`src/rtl/draw_write_manager_pkg.sv`:
```
// Shared frame-manager constants and types for the draw write path.
// Holds the framebuffer geometry, bus widths, the compose FSM state enum
// and a helper for X/Z-safe sampling of single-bit bus inputs.
package draw_write_manager_pkg;

  localparam int DRAW_WIDTH        = 640;
  localparam int DRAW_HEIGHT       = 480;
  localparam int DRAW_WIDTH_ADDRW  = 10;
  localparam int DRAW_HEIGHT_ADDRW = 9;
  localparam int FB_ADDRW          = DRAW_WIDTH_ADDRW + DRAW_HEIGHT_ADDRW;
  localparam int COLOR_DEPTH       = 8;
  localparam int SOURCE_SEL_ADDRW  = 2;

  typedef enum logic [2:0] {
    IDLE,
    CLEAR,
    SELECT,
    AWAIT,
    STREAM,
    NEXT,
    DONE
  } dwm_state_e;

  // The draw bus is shared and may float; anything but a clean 1 reads as 0.
  function automatic logic is_high(input logic b);
    return (b === 1'b1);
  endfunction

endpackage

```
`src/rtl/draw_write_manager_if.sv`:
```
// Shared draw-source bus.
//   write_source_sel / write_awaited : manager -> sources (who may stream)
//   write_active, write_color_data, write_transparent,
//   write_x_addr, write_y_addr       : selected source -> manager
// master = compose manager, slave = a draw source.
interface draw_write_manager_if;
  import draw_write_manager_pkg::*;

  logic [SOURCE_SEL_ADDRW-1:0]  write_source_sel;
  logic                         write_awaited;
  logic                         write_active;
  logic [COLOR_DEPTH-1:0]       write_color_data;
  logic                         write_transparent;
  logic [DRAW_WIDTH_ADDRW-1:0]  write_x_addr;
  logic [DRAW_HEIGHT_ADDRW-1:0] write_y_addr;

  modport master (
    output write_source_sel, write_awaited,
    input  write_active, write_color_data, write_transparent,
           write_x_addr, write_y_addr
  );

  modport slave (
    input  write_source_sel, write_awaited,
    output write_active, write_color_data, write_transparent,
           write_x_addr, write_y_addr
  );

endinterface

```
`src/rtl/draw_pixel_addr.sv`:
```
// Pixel coordinate to linear framebuffer address, with bounds check.
//   clk, resetN : clock, async active-low reset
//   sample_en   : capture x/y this cycle
//   x, y        : pixel coordinates from the draw bus
//   addr        : registered y*DRAW_W + x (0 when out of bounds)
//   in_bounds   : registered x<DRAW_W && y<DRAW_H && address fits fb_addr
module draw_pixel_addr
  import draw_write_manager_pkg::*;
#(
  parameter int DRAW_W = DRAW_WIDTH,
  parameter int DRAW_H = DRAW_HEIGHT
) (
  input  logic                         clk,
  input  logic                         resetN,
  input  logic                         sample_en,
  input  logic [DRAW_WIDTH_ADDRW-1:0]  x,
  input  logic [DRAW_HEIGHT_ADDRW-1:0] y,
  output logic [FB_ADDRW-1:0]          addr,
  output logic                         in_bounds
);

  localparam logic [31:0] W32 = 32'(DRAW_W);
  localparam logic [31:0] H32 = 32'(DRAW_H);

  logic [31:0] x32;
  logic [31:0] y32;
  logic [31:0] lin;
  logic        ovf;
  logic        inb;

  // Product kept at 32 bits; any address that would not fit fb_addr is
  // treated as out of bounds rather than silently wrapped.
  always_comb begin
    x32 = 32'(x);
    y32 = 32'(y);
    lin = y32 * W32 + x32;
    ovf = |lin[31:FB_ADDRW];
    inb = (x32 < W32) && (y32 < H32) && !ovf;
  end

  always_ff @(posedge clk or negedge resetN) begin
    if (!resetN) begin
      addr      <= '0;
      in_bounds <= 1'b0;
    end else if (sample_en) begin
      addr      <= inb ? lin[FB_ADDRW-1:0] : '0;
      in_bounds <= inb;
    end
  end

endmodule

```
`src/rtl/draw_write_manager.sv`:
```
// Frame compose manager: optionally clears the framebuffer, then polls each
// draw source in turn over the shared draw bus and forwards its pixels to
// the framebuffer write port.
//   clk, resetN          : clock, async active-low reset
//   frame_start          : pulse, start one compose (ignored when busy)
//   clear_en, bg_color   : fill framebuffer with bg_color first
//   bus (master)         : shared draw-source bus
//   fb_we/fb_addr/fb_wdata : framebuffer write port (always accepting)
//   frame_done           : pulse, compose finished
//   source_timeout       : pulse, selected source never became active
//   frame_overrun        : pulse, frame_start arrived while busy
//
// state  | meaning
// IDLE   | waiting for frame_start
// CLEAR  | writing bg_color, one address per cycle
// SELECT | addressing source idx, arming timeout
// AWAIT  | waiting for write_active (first active cycle is a pixel)
// STREAM | one pixel per active cycle, ends on first inactive cycle
// NEXT   | write_awaited low for a cycle, advance idx
// DONE   | frame_done pulse
module draw_write_manager
  import draw_write_manager_pkg::*;
#(
  parameter int SOURCE_COUNT  = 4,
  parameter int AWAIT_TIMEOUT = 16,
  parameter int DRAW_W        = DRAW_WIDTH,
  parameter int DRAW_H        = DRAW_HEIGHT
) (
  input  logic                   clk,
  input  logic                   resetN,
  input  logic                   frame_start,
  input  logic                   clear_en,
  input  logic [COLOR_DEPTH-1:0] bg_color,
  draw_write_manager_if.master   bus,
  output logic                   fb_we,
  output logic [FB_ADDRW-1:0]    fb_addr,
  output logic [COLOR_DEPTH-1:0] fb_wdata,
  output logic                   frame_done,
  output logic                   source_timeout,
  output logic                   frame_overrun
);

  localparam int TMO_W = $clog2(AWAIT_TIMEOUT + 1);
  localparam logic [TMO_W-1:0]            TMO_LOAD = TMO_W'(AWAIT_TIMEOUT - 1);
  localparam logic [FB_ADDRW-1:0]         CLR_LAST = FB_ADDRW'(DRAW_W * DRAW_H - 1);
  localparam logic [SOURCE_SEL_ADDRW-1:0] IDX_LAST = SOURCE_SEL_ADDRW'(SOURCE_COUNT - 1);

  dwm_state_e                  state;
  dwm_state_e                  state_nx;
  logic [SOURCE_SEL_ADDRW-1:0] idx;
  logic [FB_ADDRW-1:0]         clr_cnt;
  logic [TMO_W-1:0]            tmo_cnt;

  logic                        sampling;
  logic                        active;
  logic                        pixel;
  logic                        tmo_hit;

  logic                        pix_we_q;
  logic [COLOR_DEPTH-1:0]      pix_color_q;
  logic [FB_ADDRW-1:0]         pix_addr;
  logic                        pix_inb;

  assign sampling = (state == AWAIT) || (state == STREAM);
  assign active   = sampling && is_high(bus.write_active);
  assign pixel    = active && !is_high(bus.write_transparent);
  assign tmo_hit  = (state == AWAIT) && !active && (tmo_cnt == '0);

  always_ff @(posedge clk or negedge resetN) begin
    if (!resetN) state <= IDLE;
    else         state <= state_nx;
  end

  always_comb begin
    state_nx = state;
    case (state)
      IDLE:    if (frame_start) state_nx = clear_en ? CLEAR : SELECT;
      CLEAR:   if (clr_cnt == CLR_LAST) state_nx = SELECT;
      SELECT:  state_nx = AWAIT;
      AWAIT: begin
        if (active)              state_nx = STREAM;
        else if (tmo_cnt == '0)  state_nx = NEXT;
      end
      STREAM:  if (!active) state_nx = NEXT;
      NEXT:    state_nx = (idx == IDX_LAST) ? DONE : SELECT;
      DONE:    state_nx = IDLE;
      default: state_nx = IDLE;
    endcase
  end

  always_ff @(posedge clk or negedge resetN) begin
    if (!resetN) begin
      idx     <= '0;
      clr_cnt <= '0;
      tmo_cnt <= '0;
    end else begin
      case (state)
        IDLE: begin
          if (frame_start) begin
            idx     <= '0;
            clr_cnt <= '0;
          end
        end
        CLEAR:  clr_cnt <= (clr_cnt == CLR_LAST) ? '0 : clr_cnt + 1'b1;
        SELECT: tmo_cnt <= TMO_LOAD;
        AWAIT:  if (tmo_cnt != '0) tmo_cnt <= tmo_cnt - 1'b1;
        NEXT:   if (idx != IDX_LAST) idx <= idx + 1'b1;
        default: ;
      endcase
    end
  end

  // Pixel pipeline: data captured in the pixel's cycle, written the next.
  always_ff @(posedge clk or negedge resetN) begin
    if (!resetN) begin
      pix_we_q    <= 1'b0;
      pix_color_q <= '0;
    end else begin
      pix_we_q <= pixel;
      if (sampling) pix_color_q <= bus.write_color_data;
    end
  end

  draw_pixel_addr #(
    .DRAW_W (DRAW_W),
    .DRAW_H (DRAW_H)
  ) u_pixel_addr (
    .clk       (clk),
    .resetN    (resetN),
    .sample_en (sampling),
    .x         (bus.write_x_addr),
    .y         (bus.write_y_addr),
    .addr      (pix_addr),
    .in_bounds (pix_inb)
  );

  // Clear writes and pixel writes never overlap: a pixel write lands at the
  // latest in NEXT, and CLEAR is only entered from IDLE.
  always_comb begin
    bus.write_source_sel = '0;
    bus.write_awaited    = 1'b0;
    fb_we                = 1'b0;
    fb_addr              = '0;
    fb_wdata             = '0;
    frame_done           = (state == DONE);
    source_timeout       = tmo_hit;
    frame_overrun        = frame_start && (state != IDLE);

    if (state inside {SELECT, AWAIT, STREAM, NEXT}) bus.write_source_sel = idx;
    if (state inside {SELECT, AWAIT, STREAM})       bus.write_awaited    = 1'b1;

    if (state == CLEAR) begin
      fb_we    = 1'b1;
      fb_addr  = clr_cnt;
      fb_wdata = bg_color;
    end else if (pix_we_q && pix_inb) begin
      fb_we    = 1'b1;
      fb_addr  = pix_addr;
      fb_wdata = pix_color_q;
    end
  end

endmodule

```
`src/flat_wrapper.sv`:
```
// flat-port wrapper written by rule: the top's interface ports become plain ports
module draw_write_manager_flat import draw_write_manager_pkg::*;
#(
  parameter int SOURCE_COUNT  = 4,
  parameter int AWAIT_TIMEOUT = 16,
  parameter int DRAW_W        = DRAW_WIDTH,
  parameter int DRAW_H        = DRAW_HEIGHT
)
  (clk, resetN, frame_start, clear_en, bg_color, fb_we, fb_addr, fb_wdata, frame_done, source_timeout, frame_overrun, bus_write_source_sel, bus_write_awaited, bus_write_active, bus_write_color_data, bus_write_transparent, bus_write_x_addr, bus_write_y_addr);
  draw_write_manager_if bus_i ();
  input  logic clk;
  input  logic resetN;
  input  logic frame_start;
  input  logic clear_en;
  input  logic [COLOR_DEPTH-1:0] bg_color;
  output logic fb_we;
  output logic [FB_ADDRW-1:0] fb_addr;
  output logic [COLOR_DEPTH-1:0] fb_wdata;
  output logic frame_done;
  output logic source_timeout;
  output logic frame_overrun;
  output wire logic [$bits(bus_i.write_source_sel)-1:0] bus_write_source_sel;
  output wire logic [$bits(bus_i.write_awaited)-1:0] bus_write_awaited;
  input wire logic [$bits(bus_i.write_active)-1:0] bus_write_active;
  input wire logic [$bits(bus_i.write_color_data)-1:0] bus_write_color_data;
  input wire logic [$bits(bus_i.write_transparent)-1:0] bus_write_transparent;
  input wire logic [$bits(bus_i.write_x_addr)-1:0] bus_write_x_addr;
  input wire logic [$bits(bus_i.write_y_addr)-1:0] bus_write_y_addr;
  assign bus_write_source_sel = bus_i.write_source_sel;
  assign bus_write_awaited = bus_i.write_awaited;
  assign bus_i.write_active = bus_write_active;
  assign bus_i.write_color_data = bus_write_color_data;
  assign bus_i.write_transparent = bus_write_transparent;
  assign bus_i.write_x_addr = bus_write_x_addr;
  assign bus_i.write_y_addr = bus_write_y_addr;
  draw_write_manager #(.SOURCE_COUNT(SOURCE_COUNT), .AWAIT_TIMEOUT(AWAIT_TIMEOUT), .DRAW_W(DRAW_W), .DRAW_H(DRAW_H)) u_core (.clk(clk), .resetN(resetN), .frame_start(frame_start), .clear_en(clear_en), .bg_color(bg_color), .bus(bus_i), .fb_we(fb_we), .fb_addr(fb_addr), .fb_wdata(fb_wdata), .frame_done(frame_done), .source_timeout(source_timeout), .frame_overrun(frame_overrun));
endmodule
```
`config.mk`:
```
export PLATFORM = asap7
export DESIGN_NAME = draw_write_manager_flat
export DESIGN_NICKNAME = d
export VERILOG_FILES = /design/src/rtl/draw_write_manager_pkg.sv /design/src/rtl/draw_write_manager_if.sv /design/src/rtl/draw_pixel_addr.sv /design/src/rtl/draw_write_manager.sv /design/src/flat_wrapper.sv
export SDC_FILE = /design/constraint.sdc
export NUM_CORES = 1
export LEC_CHECK = 0
export BUFFER_PORTS_ARGS = -buffer_cell BUFx4_ASAP7_75t_R
export CAP_MARGIN = 20
export CORE_MARGIN = 1
export CORE_UTILIZATION = 30
export CORNER = BC
export DETAILED_ROUTE_END_ITERATION = 8
export MAX_ROUTING_LAYER = M5
export SKIP_CTS_REPAIR_TIMING = 1
export SKIP_LAST_GASP = 1
export SYNTH_ARGS = -nofsm -noshare
export SYNTH_HDL_FRONTEND = slang
export SYNTH_HIERARCHICAL = 1
export SYNTH_MINIMUM_KEEP_SIZE = 0
export SYNTH_SLANG_ARGS = --single-unit
```
`constraint.sdc`:
```
# times in ps, capacitances in fF
create_clock -name clk -period 500 [get_ports clk]
set_input_delay 0 -clock clk [delete_from_list [all_inputs] [get_ports clk]]
set_output_delay 0 -clock clk [all_outputs]
set_load 2 [all_outputs]
```
# Word level (Yosys, flattened, before mapping)
# Cells that the tools add are included.
[word_totals] output_inout_bits=34 reg_bits=58 elab_cells=83
[op_classes] reduce_logical=26 order_cmp=2 mux=25 addsub=4 mul=1 eq_ne=17
[op_table] cell="two-way mux 19 bit" n=5
[op_table] cell="one-hot mux 19 bit (2 select lines)" n=1
[op_table] cell="adder 19 x 10 -> 20 bit" n=1
[op_table] cell="adder 19 x 1 -> 19 bit, second input constant" n=1
[op_table] cell="== test 19 bit, second input constant" n=1
[op_table] cell="two-way mux 3 bit" n=6
[op_table] cell="one-hot mux 3 bit (6 select lines)" n=1
[op_table] cell="two-way mux 8 bit" n=2
[op_table] cell="OR reduction 13 bit" n=1
[op_table] cell="multiplier 9 x 3 -> 12 bit, second input constant" n=1
[op_table] cell="< comparator 10 bit, second input constant" n=1
[op_table] cell="one-hot mux 5 bit (2 select lines)" n=1
[op_table] cell="== test 3 bit, second input constant" n=3
[op_table] cell="< comparator 9 bit, second input constant" n=1
[op_table] cell="logical AND 1 bit" n=8
[op_table] cell="two-way mux 2 bit" n=4
[op_table] cell="inequality test 2 bit, second input constant" n=4
[op_table] cell="== test 3 x 2 -> 1 bit, second input constant" n=2
[op_table] cell="nonzero test 2 bit" n=3
[op_table] cell="nonzero test 3 bit" n=2
[op_table] cell="logical NOT 5 bit" n=1
[op_table] cell="two-way mux 5 bit" n=1
[op_table] cell="nonzero test 5 bit" n=1
[op_table] cell="subtractor 5 x 1 -> 5 bit, second input constant" n=1
[op_table] cell="other kinds (15)" n=22

# Longest topological paths before layout
# Gate-level depths: netlist of the first run.
[depth] word_depth=6 mapped_depth=12

# Cells and area by module
# The synthesis of the first run kept the hierarchy.
[modules_own_cells] module="draw_write_manager" cells_per_inst=322 instances=1 area_each_um2=39.862 seq_area_each_um2=14.405
[modules_own_cells] module="draw_pixel_addr" cells_per_inst=188 instances=1 area_each_um2=24.903 seq_area_each_um2=7.582

# Least setup slack after synthesis of the first run
# OpenSTA, ideal clock, no wires.
[synth_timing] kind="input to register" start="input bus_write_y_addr[3]" end="register u_core.u_pixel_addr.addr[18]" t_arrival_ps=256.6 setup_time_ps=14.8 cell_stages=12 required_ps=485.2 path_slack_ps=228.5 path_cell_list="BUFx6f -> XOR2x2 -> AND2x2 -> FAx1 -> XNOR2x1 -> XNOR2x2 -> XNOR2x1 -> NOR2x1 -> AND2x2 -> AND4x2 -> AND3x1 -> AO221x2"
[synth_between] elab_chain_cells=6 elab_cells_between_ends=8 classes_between="add/sub: 1; mul: 1; order compare: 1; mux: 1; reduce/logical: 4"
[synth_rtl] item="from (decl)" line_no="flat_wrapper.sv:28" text="input wire logic [$bits(bus_i.write_y_addr)-1:0] bus_write_y_addr;"
[synth_rtl] item="multiplier 9 x 3 -> 12 bit" line_no="draw_pixel_addr.sv:36" text="lin = y32 * W32 + x32;"
[synth_rtl] item="adder 19 x 10 -> 20 bit" line_no="draw_pixel_addr.sv:36"
[synth_rtl] item="OR reduction 13 bit" line_no="draw_pixel_addr.sv:37" text="ovf = |lin[31:FB_ADDRW];"
[synth_rtl] item="logical NOT 1 bit" line_no="draw_pixel_addr.sv:38" text="inb = (x32 < W32) && (y32 < H32) && !ovf;"
[synth_rtl] item="logical AND 1 bit" line_no="draw_pixel_addr.sv:38"
[synth_rtl] item="two-way mux 19 bit (*)" line_no="draw_pixel_addr.sv:46" text="addr <= inb ? lin[FB_ADDRW-1:0] : '0;"
[synth_rtl] item="to (signal assigned)" line_no="draw_pixel_addr.sv:46"
[synth_rtl] item="to (decl)" line_no="draw_pixel_addr.sv:18" text="output logic [FB_ADDRW-1:0] addr,"
# Mark *: on every way between the ends. The rest lies on a longest branch, timed or not.
# A chain may end at the register's enable or synchronous reset.

# Worst setup path in the final report of the first run
[layout_timing] start="register u_core.state[2]" end="register u_core.u_pixel_addr.addr[18]"
[layout_between] elab_chain_cells=2 elab_cells_between_ends=3 classes_between="eq/ne: 2; reduce/logical: 1"
[layout_rtl] item="from (decl)" line_no="draw_write_manager.sv:48" text="dwm_state_e state;"
[layout_rtl] item="from (signal assigned)" line_no="draw_write_manager.sv:71" text="else state <= state_nx;"
[layout_rtl] item="== test 3 x 2 -> 1 bit / == test 3 bit (equally long branches)" line_no="draw_write_manager.sv:64" text="assign sampling = (state == AWAIT) || (state == STREAM);"
[layout_rtl] item="logical OR 1 bit (*)" line_no="draw_write_manager.sv:64"
[layout_rtl] item="via u_core.sampling" line_no="draw_write_manager.sv:54" text="logic sampling;"
# The timed path passes the listed nets; every way through them passes the cells marked *.

==> reports/metrics.cfg, run 1 <==
[timing]
hold_violations = 0
fin_setup_tns_ps = 0
min_period_ps = 416
finalClockSkew_ps = 2.47
rsz_0062_raised_after_global_routing = no
drv_slew = 0
timing.final.crit_share_pct = 83.2
setup-violations-final = 0
maxSlewHeadroom_pct = 30.3
fmax_ghz = 2.40
finalWorstSetupSlack_ps = 84.1
timing_worst_slew_pin_value_ps = 223

[synth]
synth-seq-cells = 58
ys_types = 42
synthesis.instances = 510
synthArstFlopShare_pct = 100
syn-mean-instance-area_um2 = 0.127
ys_seq_area_share_pct = 33.9
mappedNetlistArea_um2 = 64.8
synth_warnings = 34
postSynth.topFlopCell = DFFASRHQNx1

[pwr]
ir_drop_worst_case_vdd_mv = 3.30
p_leak_nw = 44.4
power.density_cell_area_nw_per_um2 = 11600

[min_path]
holdCritPathClass = in2reg

[global_routing]
grt_max_degree = 59
grt_pass1_wl_um = 2250
global_route.overflow_total = 0
grt_use_total_pct = 8.05
first_global_vias = 4613

[clock_tree]
numClockSinks = 58
clkLatencyLatePin_ps = 46
clkSlewWorstSetupHoldPaths_ps = 15
clock_tree.htree_level_count = 3
cts_buffers = 9
cts_buffer_depth = 2
cts_tree = done
cts_root_buffer_type = BUFx4

[routing]
drt_pass1_iterations = 4
route.antenna.remaining_nets = 0
drt-total-wl_um = 1450
routed_via_density = 6.59
wire_per_inst_um = 1.83
drt_first_iter_violations = 152
route.vias.total = 5229
drc = 0

[die]
placeableCoreArea_um2 = 213
floorplan.die.height_um = 16.7
io_pins = 75
placement_rows = 54
floorplan.die_area_um2 = 279
initial_utilization_pct = 30.4
chipWidth_um = 16.7

[placement]
dp.cells = 716
dpl-instance-area_um2 = 75.1
place.gp.congestion = 0.639
place_worst_setup_slack_ps = 105
placement.io_buffers = 74
detailedPlacementHpwl_um = 1090

[setup_path]
cp-end-kind = register
arrival_ps = 448
critical_path_class = reg2reg
critical_path_required_ps = 532
crit_fanout = 21
critical_path_startpoint_category = register

[status]
status = completed

[job]
timing.max_cap.violations = 0

[final_layout]
syn_to_final_growth_pct = 26.2
final_area_um2 = 81.7
finish.net_count = 725
diodes = 0
drive_gt1_share_pct = 34.5
final_cells = 794

## layout by cell type (no fill, tap or decap), types with 3 or more instances in the layout
cell / netlist / routed
OR3x1: 21 / 21
XNOR2x2: 9 / 9
AND3x1: 47 / 47
NOR3x1: 8 / 8
XOR2x2: 10 / 10
OR5x1: 4 / 4
INVx1: 74 / 74
DFFASRHQNx1: 58 / 58
TIEHIx1: 2 / 58
AND2x2: 19 / 19
OA21x2: 14 / 14
AOI21x1: 9 / 9
AO22x1: 19 / 19
NOR2x1: 11 / 11
BUFx2: 24 / 63
BUFx12: 0 / 4
BUFx4: 0 / 83
OAI21x1: 10 / 10
NAND2x1: 21 / 21
OA211x2: 5 / 5
AO21x1: 63 / 63
AND4x1: 12 / 12
OR2x2: 12 / 12
AO211x2: 3 / 3
XNOR2x1: 3 / 3
AO32x1: 5 / 5
FAx1: 3 / 3
OR4x1: 13 / 13
## logic make-up after synthesis
group | share of synthesized area [%]
buf+inv | 9.50
compound gates | 23.7
fa+ha+maj | 1.15
xor+xnor | 5.52
flops | 33.9
other cells | 0.135
simple gates | 26.0
## worst paths after layout
kind | from | depth (start not counted) | slack, ps | endpoint
setup / recovery | u_core/state[2]$_DFFE_PN0P_ | 8 | 84 | u_core/u_pixel_addr/addr[18]$_DFFE_PN0P_
hold / removal | bus_write_y_addr[0] | 4 | 4 | u_core/u_pixel_addr/addr[7]$_DFFE_PN0P_
hold reg to reg | u_core/tmo_cnt[3]$_DFFE_PN0P_ | 1 | 42 | u_core/tmo_cnt[3]$_DFFE_PN0P_
min in group asynchronous | resetN | 3 | 10 | u_core/tmo_cnt[3]$_DFFE_PN0P_
max in group asynchronous | resetN | 3 | 442 | u_core/u_pixel_addr/addr[6]$_DFFE_PN0P_
setup reg to reg | u_core/state[2]$_DFFE_PN0P_ | 8 | 84 | u_core/u_pixel_addr/addr[18]$_DFFE_PN0P_
## state kept, by name, summed over array words and instances (netlist names)
signal,count
u_core/u_pixel_addr/in_bounds,1
u_core/pix_we_q,1
u_core/u_pixel_addr/addr,19
u_core/idx,2
u_core/tmo_cnt,5
u_core/pix_color_q,8
u_core/state,3
u_core/clr_cnt,19
## synthesized netlist by cell type, types with 9 or more instances
cell type	number	area share [%]
OR4x1	13	2.0
AND2x2	19	2.6
BUFx2	24	2.7
NOR2x1	11	1.5
XOR2x2	10	2.5
AOI21x1	9	1.6
INVx1	74	5.0
OR2x2	12	1.6
OA21x2	14	2.2
AND4x1	12	1.9
AO21x1	63	8.5
XNOR2x2	9	2.2
OR3x1	21	2.8
AO22x1	19	3.8
OAI21x1	10	1.8
NAND2x1	21	2.8
DFFASRHQNx1	58	34
AND3x1	47	6.3
## layout make-up
class	instances	area [um2]
multi-input combinational	342	36.5
sequential	58	22.0
clock buffer	14	1.92
clock inverter	2	0.160
inverter	76	3.35
fill	1090	132
timing repair buffer	136	12.1
tie	58	2.54
tap	108	3.15
## power breakdown
group / leakage [nW] / total, mW / switching (mW) / internal, mW
clock: 1.76 / 0.169 / 0.0677 / 0.101
sequential: 6.31 / 0.287 / 0.0601 / 0.227
combinational: 36.3 / 0.490 / 0.249 / 0.241
total: 44.4 / 0.946 / 0.377 / 0.569
## critical path, cell delays in order (launching register included)
cell and delay, ps:
DFFASRHQNx1 79, INVx1 52, OR3x1 52, NAND2x1 41, INVx1 49, NOR3x1 61, AND4x1 31, BUFx2 14
AO221x2 15
## metal layers
| metal | wire (um) | share of wire (%) | track usage [%] |
|---|---|---|---|
| M7 | 0 | 0 | - |
| M5 | 68 | 4.7 | 2.83 |
| M3 | 749 | 52 | 12.6 |
| M2 | 564 | 39 | 13.6 |
| M6 | 0 | 0 | - |
| M4 | 72 | 5.0 | 1.13 |
## stage by stage
step	hold slack (ps)	util, %	total power [mW]
final	4.12	38.3	0.946
after global routing	1.56	38.3	0.980
after CTS	-31.8	36.2	0.905
after detailed placement	19.3	35.2	0.738
after global placement	19.5	35.2	0.730
after floorplan	-16.9	-	0.667
(Power assumes the default switching activity.)
==> inputs of run 2 (changes only) <==
--- a/config.mk
+++ b/config.mk
@@ -5,6 +5,7 @@
 export SDC_FILE = /design/constraint.sdc
 export NUM_CORES = 1
 export LEC_CHECK = 0
+export ABC_AREA = 1
 export BUFFER_PORTS_ARGS = -buffer_cell BUFx4_ASAP7_75t_R
 export CAP_MARGIN = 20
 export CORE_MARGIN = 1
==> constraint.sdc (replaced) <==
# times in ps, capacitances in fF
create_clock -name clk -period 350 [get_ports clk]
set_input_delay 0 -clock clk [delete_from_list [all_inputs] [get_ports clk]]
set_output_delay 0 -clock clk [all_outputs]
set_load 2 [all_outputs]
==> reports/metrics.cfg, run 2 <==
[status]
status = completed

[final_layout]
final_cell_mix = BUFx4, INVx1, BUFx2
diodes = 0  ; unchanged
final.fill_count = 1130  ; +3.7%
drive_gt1_share_pct = 32.1  ; -2.5 points
multiInputGateArea_um2 = 38.4  ; +5.1%
top_regs = u_core/clr_cnt x19, u_core/u_pixel_addr/addr x19, u_core/pix_color_q x8
finish.net_count = 762  ; +5.1%
final-seq-area_um2 = 22.0  ; unchanged
final_area_um2 = 84.5  ; +3.5%
syn_to_final_growth_pct = 25.8
layout_commonest_cell = BUFx4

[setup_path]
critical_path_startpoint_category = register
arrival_ps = 292  ; -156 ps
critical_path_required_ps = 350  ; -182 ps
worstRegToRegCells = 8  ; unchanged
crit_path_end = fb_addr[3]
critical_path_class = reg2out
crit_fanout = 41  ; +95%
r2r_setup_slack_ps = 92  ; +8 ps
crit_path_start = u_core/state[1]$_DFFE_PN0P_
crit-reg2reg-launch = u_core/state[1]$_DFFE_PN0P_
crit-reg2reg-capture = u_core/clr_cnt[2]$_DFFE_PN0P_
cp-end-kind = output port

[synth]
synth-seq-cells = 58  ; unchanged
ys_seq_area_share_pct = 32.7  ; -1.2 points
synth_top_cell_by_area = DFFASRHQNx1
synth_largest_type_area_fraction_pct = 32.7  ; -1.2 points
post-synth-top-count-cell = INVx1
synth_warnings = 34  ; unchanged
synth_common_cells = INVx1, DFFASRHQNx1, NOR2x1
syn-mean-instance-area_um2 = 0.127  ; -0.13%
ys_types = 41  ; -2.4%
postSynth.topFlopCell = DFFASRHQNx1
synth.area.top_cells = DFFASRHQNx1, NOR2x1, NAND2x1
synthesis.instances = 530  ; +3.9%
mappedNetlistArea_um2 = 67.2  ; +3.8%
synthArstFlopShare_pct = 100  ; unchanged

[timing]
timing.final.crit_share_pct = 83.4
min_period_ps = 292
setup-violations-final = 0  ; unchanged
maxSlewHeadroom_pct = 47.9  ; +18 points
hold_violations = 0  ; unchanged
fin_setup_tns_ps = 0  ; unchanged
fmax_ghz = 3.42
finalClockSkew_ps = 2.57  ; +0.0982 ps
rsz_0062_raised_after_global_routing = no
timing_worst_slew_pin_value_ps = 167  ; -56.2 ps
drv_slew = 0  ; unchanged

[global_routing]
grt_pass1_wl_um = 2090  ; -7.2%
grt_max_degree = 59  ; unchanged
grt_use_total_pct = 7.34  ; -0.71 points
first_global_vias = 4301  ; -6.8%
global_route.overflow_total = 0  ; unchanged

[die]
chipWidth_um = 17.0  ; +1.7%
placement_rows = 55  ; +1.9%
placeableCoreArea_um2 = 221  ; +3.7%
floorplan.die_area_um2 = 288  ; +3.3%
io_pins = 75  ; unchanged
floorplan.die.height_um = 17.0  ; +1.7%
initial_utilization_pct = 30.4  ; about the same

[clock_tree]
cts_buffer_depth = 2  ; unchanged
clkLatencyLatePin_ps = 46  ; about the same
cts_buffers = 9  ; unchanged
cts_tree = done
cts_root_buffer_type = BUFx4
numClockSinks = 58  ; unchanged
clock_tree.htree_level_count = 3  ; unchanged
clkSlewWorstSetupHoldPaths_ps = 18  ; +3 ps

[job]
timing.max_cap.violations = 0  ; unchanged

[routing]
drt_pass1_iterations = 4  ; unchanged
route.vias.total = 4888  ; -6.5%
routed_via_density = 5.87  ; -11%
drc = 0  ; unchanged
route.antenna.remaining_nets = 0  ; unchanged
routedLengthm2_um = 542  ; -3.9%
highest_layer = M5
drt-total-wl_um = 1350  ; -7.4%
wire_per_inst_um = 1.62  ; -12%
routed_wl_m3_um = 676  ; -9.7%
drt_first_iter_violations = 119  ; -22%
dr_wl_m4_um = 67  ; -6.9%

[placement]
dpl-instance-area_um2 = 78.0  ; +3.8%
place.gp.congestion = 0.547  ; -14%
detailedPlacementHpwl_um = 1030  ; -5.1%
placement.io_buffers = 74  ; unchanged

[min_path]
holdCritPathClass = in2reg

[pwr]
p_leak_nw = 50.6  ; +14%
power.density_cell_area_nw_per_um2 = 5730  ; -50%
ir_drop_worst_case_vdd_mv = 1.59  ; -52%

run 2: worst min-delay path by stage:
stage / from / slack, ps / cells past startpoint / end
after floorplan: resetN / -17 / 0 / u_core/clr_cnt[0]$_DFFE_PN0P_
after global placement: bus_write_x_addr[1] / 19 / 2 / u_core/u_pixel_addr/addr[1]$_DFFE_PN0P_
after detailed placement: bus_write_x_addr[1] / 20 / 2 / u_core/u_pixel_addr/addr[1]$_DFFE_PN0P_
after CTS: bus_write_x_addr[5] / -32 / 2 / u_core/u_pixel_addr/addr[5]$_DFFE_PN0P_
after global routing: bus_write_y_addr[0] / 1 / 4 / u_core/u_pixel_addr/addr[9]$_DFFE_PN0P_
final: bus_write_y_addr[0] / 2 / 4 / u_core/u_pixel_addr/addr[9]$_DFFE_PN0P_
run 2: cells by family (layout without fill, tap and decap cells):
group | after synthesis | count (layout) | synth area share, %
AND/OR/NAND/NOR | 204 | 204 | 30.0
AO/OA/AOI/OAI | 132 | 132 | 21.1
buffers and inverters | 110 | 247 | 10.0
flip-flops | 58 | 58 | 32.7
XOR/XNOR | 21 | 21 | 5.12
adder cells (fa/ha/maj) | 3 | 3 | 0.911
other | 2 | 58 | 0.130
run 2: final cells by class:
| cell class | count | share of cell area, % |
|---|---|---|
| tie cells | 58 | 3.00 |
| inverters | 89 | 4.85 |
| well taps | 110 | 3.79 |
| clock inverters | 5 | 0.517 |
| clock buffers | 11 | 1.57 |
| multi-input cells | 360 | 45.4 |
| repair buffers | 142 | 14.8 |
| flip-flops and latches | 58 | 26.0 |
run 2: routing by layer:
metal | GRT usage (%) | vias up
M1 | - | 2002
M2 | 13.1 | 2622
M3 | 11.1 | 197
M4 | 1.17 | 67
M5 | 2.28 | 0
M6 | - | 0
M7 | - | -
run 2: metrics by stage:
step | setup WS (ps) | util [%] | power [mW] | hold WS (ps) | std cells
2_1_floorplan | 124 | - | 0.240 | -16.9 | 586
3_3_place_gp | 102 | 35.2 | 0.270 | 19.5 | 751
3_5_place_dp | 98.1 | 35.2 | 0.270 | 19.5 | 751
4_1_cts | 62.1 | 36.0 | 0.475 | -32.4 | 767
5_1_grt | 48.0 | 38.2 | 0.503 | 1.05 | 833
6_report | 58.0 | 38.2 | 0.485 | 1.71 | 833
run 2: worst max-delay path, cell delays in order (launching register included):
cell         delay [ps]
DFFASRHQNx1          75
INVx6                19
NOR2x2               16
NAND2x2              27
INVx4                32
NAND2x1              25
AND2x2               19
BUFx4                18
run 2: report_power, final:
part,switching [mW],leakage (nW),internal [mW]
logic,0.0637,43.0,0.0600
registers,0,6.21,0.153
clock network,0.105,1.39,0.102
total,0.169,50.6,0.316
==> inputs of run 3 (changes only) <==
--- a/config.mk
+++ b/config.mk
@@ -5,7 +5,7 @@
 export SDC_FILE = /design/constraint.sdc
 export NUM_CORES = 1
 export LEC_CHECK = 0
-export ABC_AREA = 1
+export ABC_AREA = 0
 export BUFFER_PORTS_ARGS = -buffer_cell BUFx4_ASAP7_75t_R
 export CAP_MARGIN = 20
 export CORE_MARGIN = 1
==> constraint.sdc (replaced) <==
# times in ps, capacitances in fF
create_clock -name clk -period 252 [get_ports clk]
set_input_delay 0 -clock clk [delete_from_list [all_inputs] [get_ports clk]]
set_output_delay 0 -clock clk [all_outputs]
set_load 2 [all_outputs]
==> reports/metrics.cfg, run 3 (synthesis gave the netlist of run 1 again) <==
[die]
initial_utilization_pct = 30.4  ; about the same
chipWidth_um = 16.7  ; -1.6%
placeableCoreArea_um2 = 213  ; -3.6%
placement_rows = 54  ; -1.8%
floorplan.die_area_um2 = 279  ; -3.2%
floorplan.die.height_um = 16.7  ; -1.6%
io_pins = 75  ; unchanged

[global_routing]
grt_use_total_pct = 8.08  ; +0.74 points
grt_max_degree = 59  ; unchanged
use_m4_pct = 1.44  ; +0.27 points
global_route.overflow_total = 0  ; unchanged
first_global_vias = 4801  ; +12%
grt_use_m3_pct = 13.1  ; +2.0 points
grt_use_m2_pct = 13.7  ; +0.63 points
global_route.peak_usage_layer = M2
grt_pass1_wl_um = 2320  ; +11%

[placement]
detailedPlacementHpwl_um = 1100  ; +6.3%
dpl-instance-area_um2 = 77.4  ; -0.71%
place.gp.congestion = 0.606  ; +11%
place_worst_setup_slack_ps = -2.93  ; -101 ps
placement.io_buffers = 74  ; unchanged
dp.cells = 741  ; -1.3%

[routing]
drc = 0  ; unchanged
route.antenna.remaining_nets = 0  ; unchanged
route.vias.total = 5347  ; +9.4%
drt_first_iter_violations = 200  ; +68%
drt-total-wl_um = 1490  ; +10%
drt_pass1_iterations = 3  ; -1
routed_via_density = 6.53  ; +11%
wire_per_inst_um = 1.81  ; +12%

[setup_path]
cp-end-kind = output port
worst-path-stages = 6  ; -1
crit_fanout = 44  ; +7.3%
critical_path_class = reg2out
critical_path_required_ps = 252  ; -98 ps
crit_path_start = u_core/state[0]$_DFFE_PN0P_
crit_path_end = fb_addr[5]
arrival_ps = 245  ; -47 ps
critical_path_startpoint_category = register
crit-reg2reg-launch = u_core/state[1]$_DFFE_PN0P_
critPathTopFamily = buffers and inverters
worstPathBufferInverterCount = 4  ; +1
series_of_cell_instances_along_the_critical_path = BUFx4f -> INVx2 -> AND3x1 -> BUFx6f -> AO22x1 -> BUFx4
worstRegToRegCells = 8  ; unchanged
crit-reg2reg-capture = u_core/u_pixel_addr/addr[5]$_DFFE_PN0P_
max_stage_delay_ps = 49  ; -26 ps
slowest_cell_on_crit_path = DFFASRHQNx1
r2r_setup_slack_ps = 37  ; -55 ps

[final_layout]
final.fill_count = 1110  ; -1.8%
final_cells = 819  ; -1.7%
syn_to_final_growth_pct = 30.2
diodes = 0  ; unchanged
layout_commonest_cell = BUFx4
final_cell_mix = BUFx4, INVx1, BUFx2, AO21x1
final_area_um2 = 84.3  ; -0.29%
top_regs = u_core/clr_cnt x19, u_core/u_pixel_addr/addr x19, u_core/pix_color_q x8
finish.net_count = 751  ; -1.4%
postLayoutCoreUtil_pct = 39.5  ; +1.3 points
drive_gt1_share_pct = 37.0  ; +4.9 points

[clock_tree]
cts_root_buffer_type = BUFx4
cts_buffers = 9  ; unchanged
clkSlewWorstSetupHoldPaths_ps = 15  ; -3 ps
clock_tree.htree_level_count = 3  ; unchanged
cts_buffer_depth = 2  ; unchanged
numClockSinks = 58  ; unchanged
clkLatencyLatePin_ps = 45  ; about the same
cts_tree = done

[timing]
finalClockSkew_ps = 2.87  ; +0.294 ps
drv_slew = 0  ; unchanged
fin_setup_tns_ps = 0  ; unchanged
timing_worst_slew_pin_value_ps = 196  ; +28.9 ps
finalWorstSetupSlack_ps = 7.41  ; -50.6 ps
worst_case_hold_slack_ps = 0.707  ; -1.01 ps
maxSlewHeadroom_pct = 38.8  ; -9.0 points
timing.final.crit_share_pct = 97.1
fmax_ghz = 4.09
setup-violations-final = 0  ; unchanged
min_period_ps = 245
hold_violations = 0  ; unchanged

[status]
status = completed

[min_path]
holdCritPathClass = in2reg

[pwr]
ir_drop_worst_case_vdd_mv = 5.85  ; +270%
power.density_cell_area_nw_per_um2 = 23100  ; +300%
p_leak_nw = 47.0  ; -7.1%
total_power_mw = 1.95  ; +300%

[job]
timing.max_cap.violations = 0  ; unchanged

run 3: layout make-up:
cell class | count | area, um2 | area share [%]
Multi-Input combinational cell | 342 | 36.6 | 43.4
Sequential cell | 58 | 22.0 | 26.1
Inverter | 76 | 3.38 | 4.01
Clock buffer | 15 | 2.04 | 2.42
Tap cell | 108 | 3.15 | 3.74
Timing Repair Buffer | 162 | 14.6 | 17.3
Tie cell | 58 | 2.54 | 3.01
run 3: worst min path at each step:
| stage | end | slack, ps | depth (start not counted) | start |
|---|---|---|---|---|
| floorplan | u_core/clr_cnt[0]$_DFFE_PN0P_ | -17 | 0 | resetN |
| global placement | u_core/u_pixel_addr/addr[2]$_DFFE_PN0P_ | 20 | 2 | bus_write_x_addr[2] |
| detailed placement | u_core/pix_we_q$_DFF_PN0_ | 19 | 2 | bus_write_active |
| CTS | u_core/u_pixel_addr/addr[6]$_DFFE_PN0P_ | -31 | 2 | bus_write_x_addr[6] |
| global route | u_core/u_pixel_addr/addr[7]$_DFFE_PN0P_ | -0.2 | 4 | bus_write_x_addr[7] |
| finish | u_core/u_pixel_addr/addr[7]$_DFFE_PN0P_ | 0.7 | 4 | bus_write_x_addr[7] |
run 3: worst min-delay path: cells and delay by family:
family | cells | cell delay [ps]
AO/OA/AOI/OAI | 1 | 13
XOR/XNOR | 1 | 18
buffers and inverters | 2 | 27
run 3: report_power, final:
part           internal (mW)  leakage [nW]  total, mW  switching, mW
Combinational          0.529          39.0       1.08          0.553
Clock                  0.205          1.72      0.330          0.125
Sequential             0.451          6.31      0.535         0.0839
run 3: per-layer routing:
layer / wire length (um) / part of all wire [%] / up-vias
M7: 0 / 0 / -
M6: 0 / 0 / 0
M4: 85 / 5.7 / 67
M2: 567 / 38 / 2952
M5: 50 / 3.4 / 0
M1: - / - / 2087
M3: 783 / 53 / 241
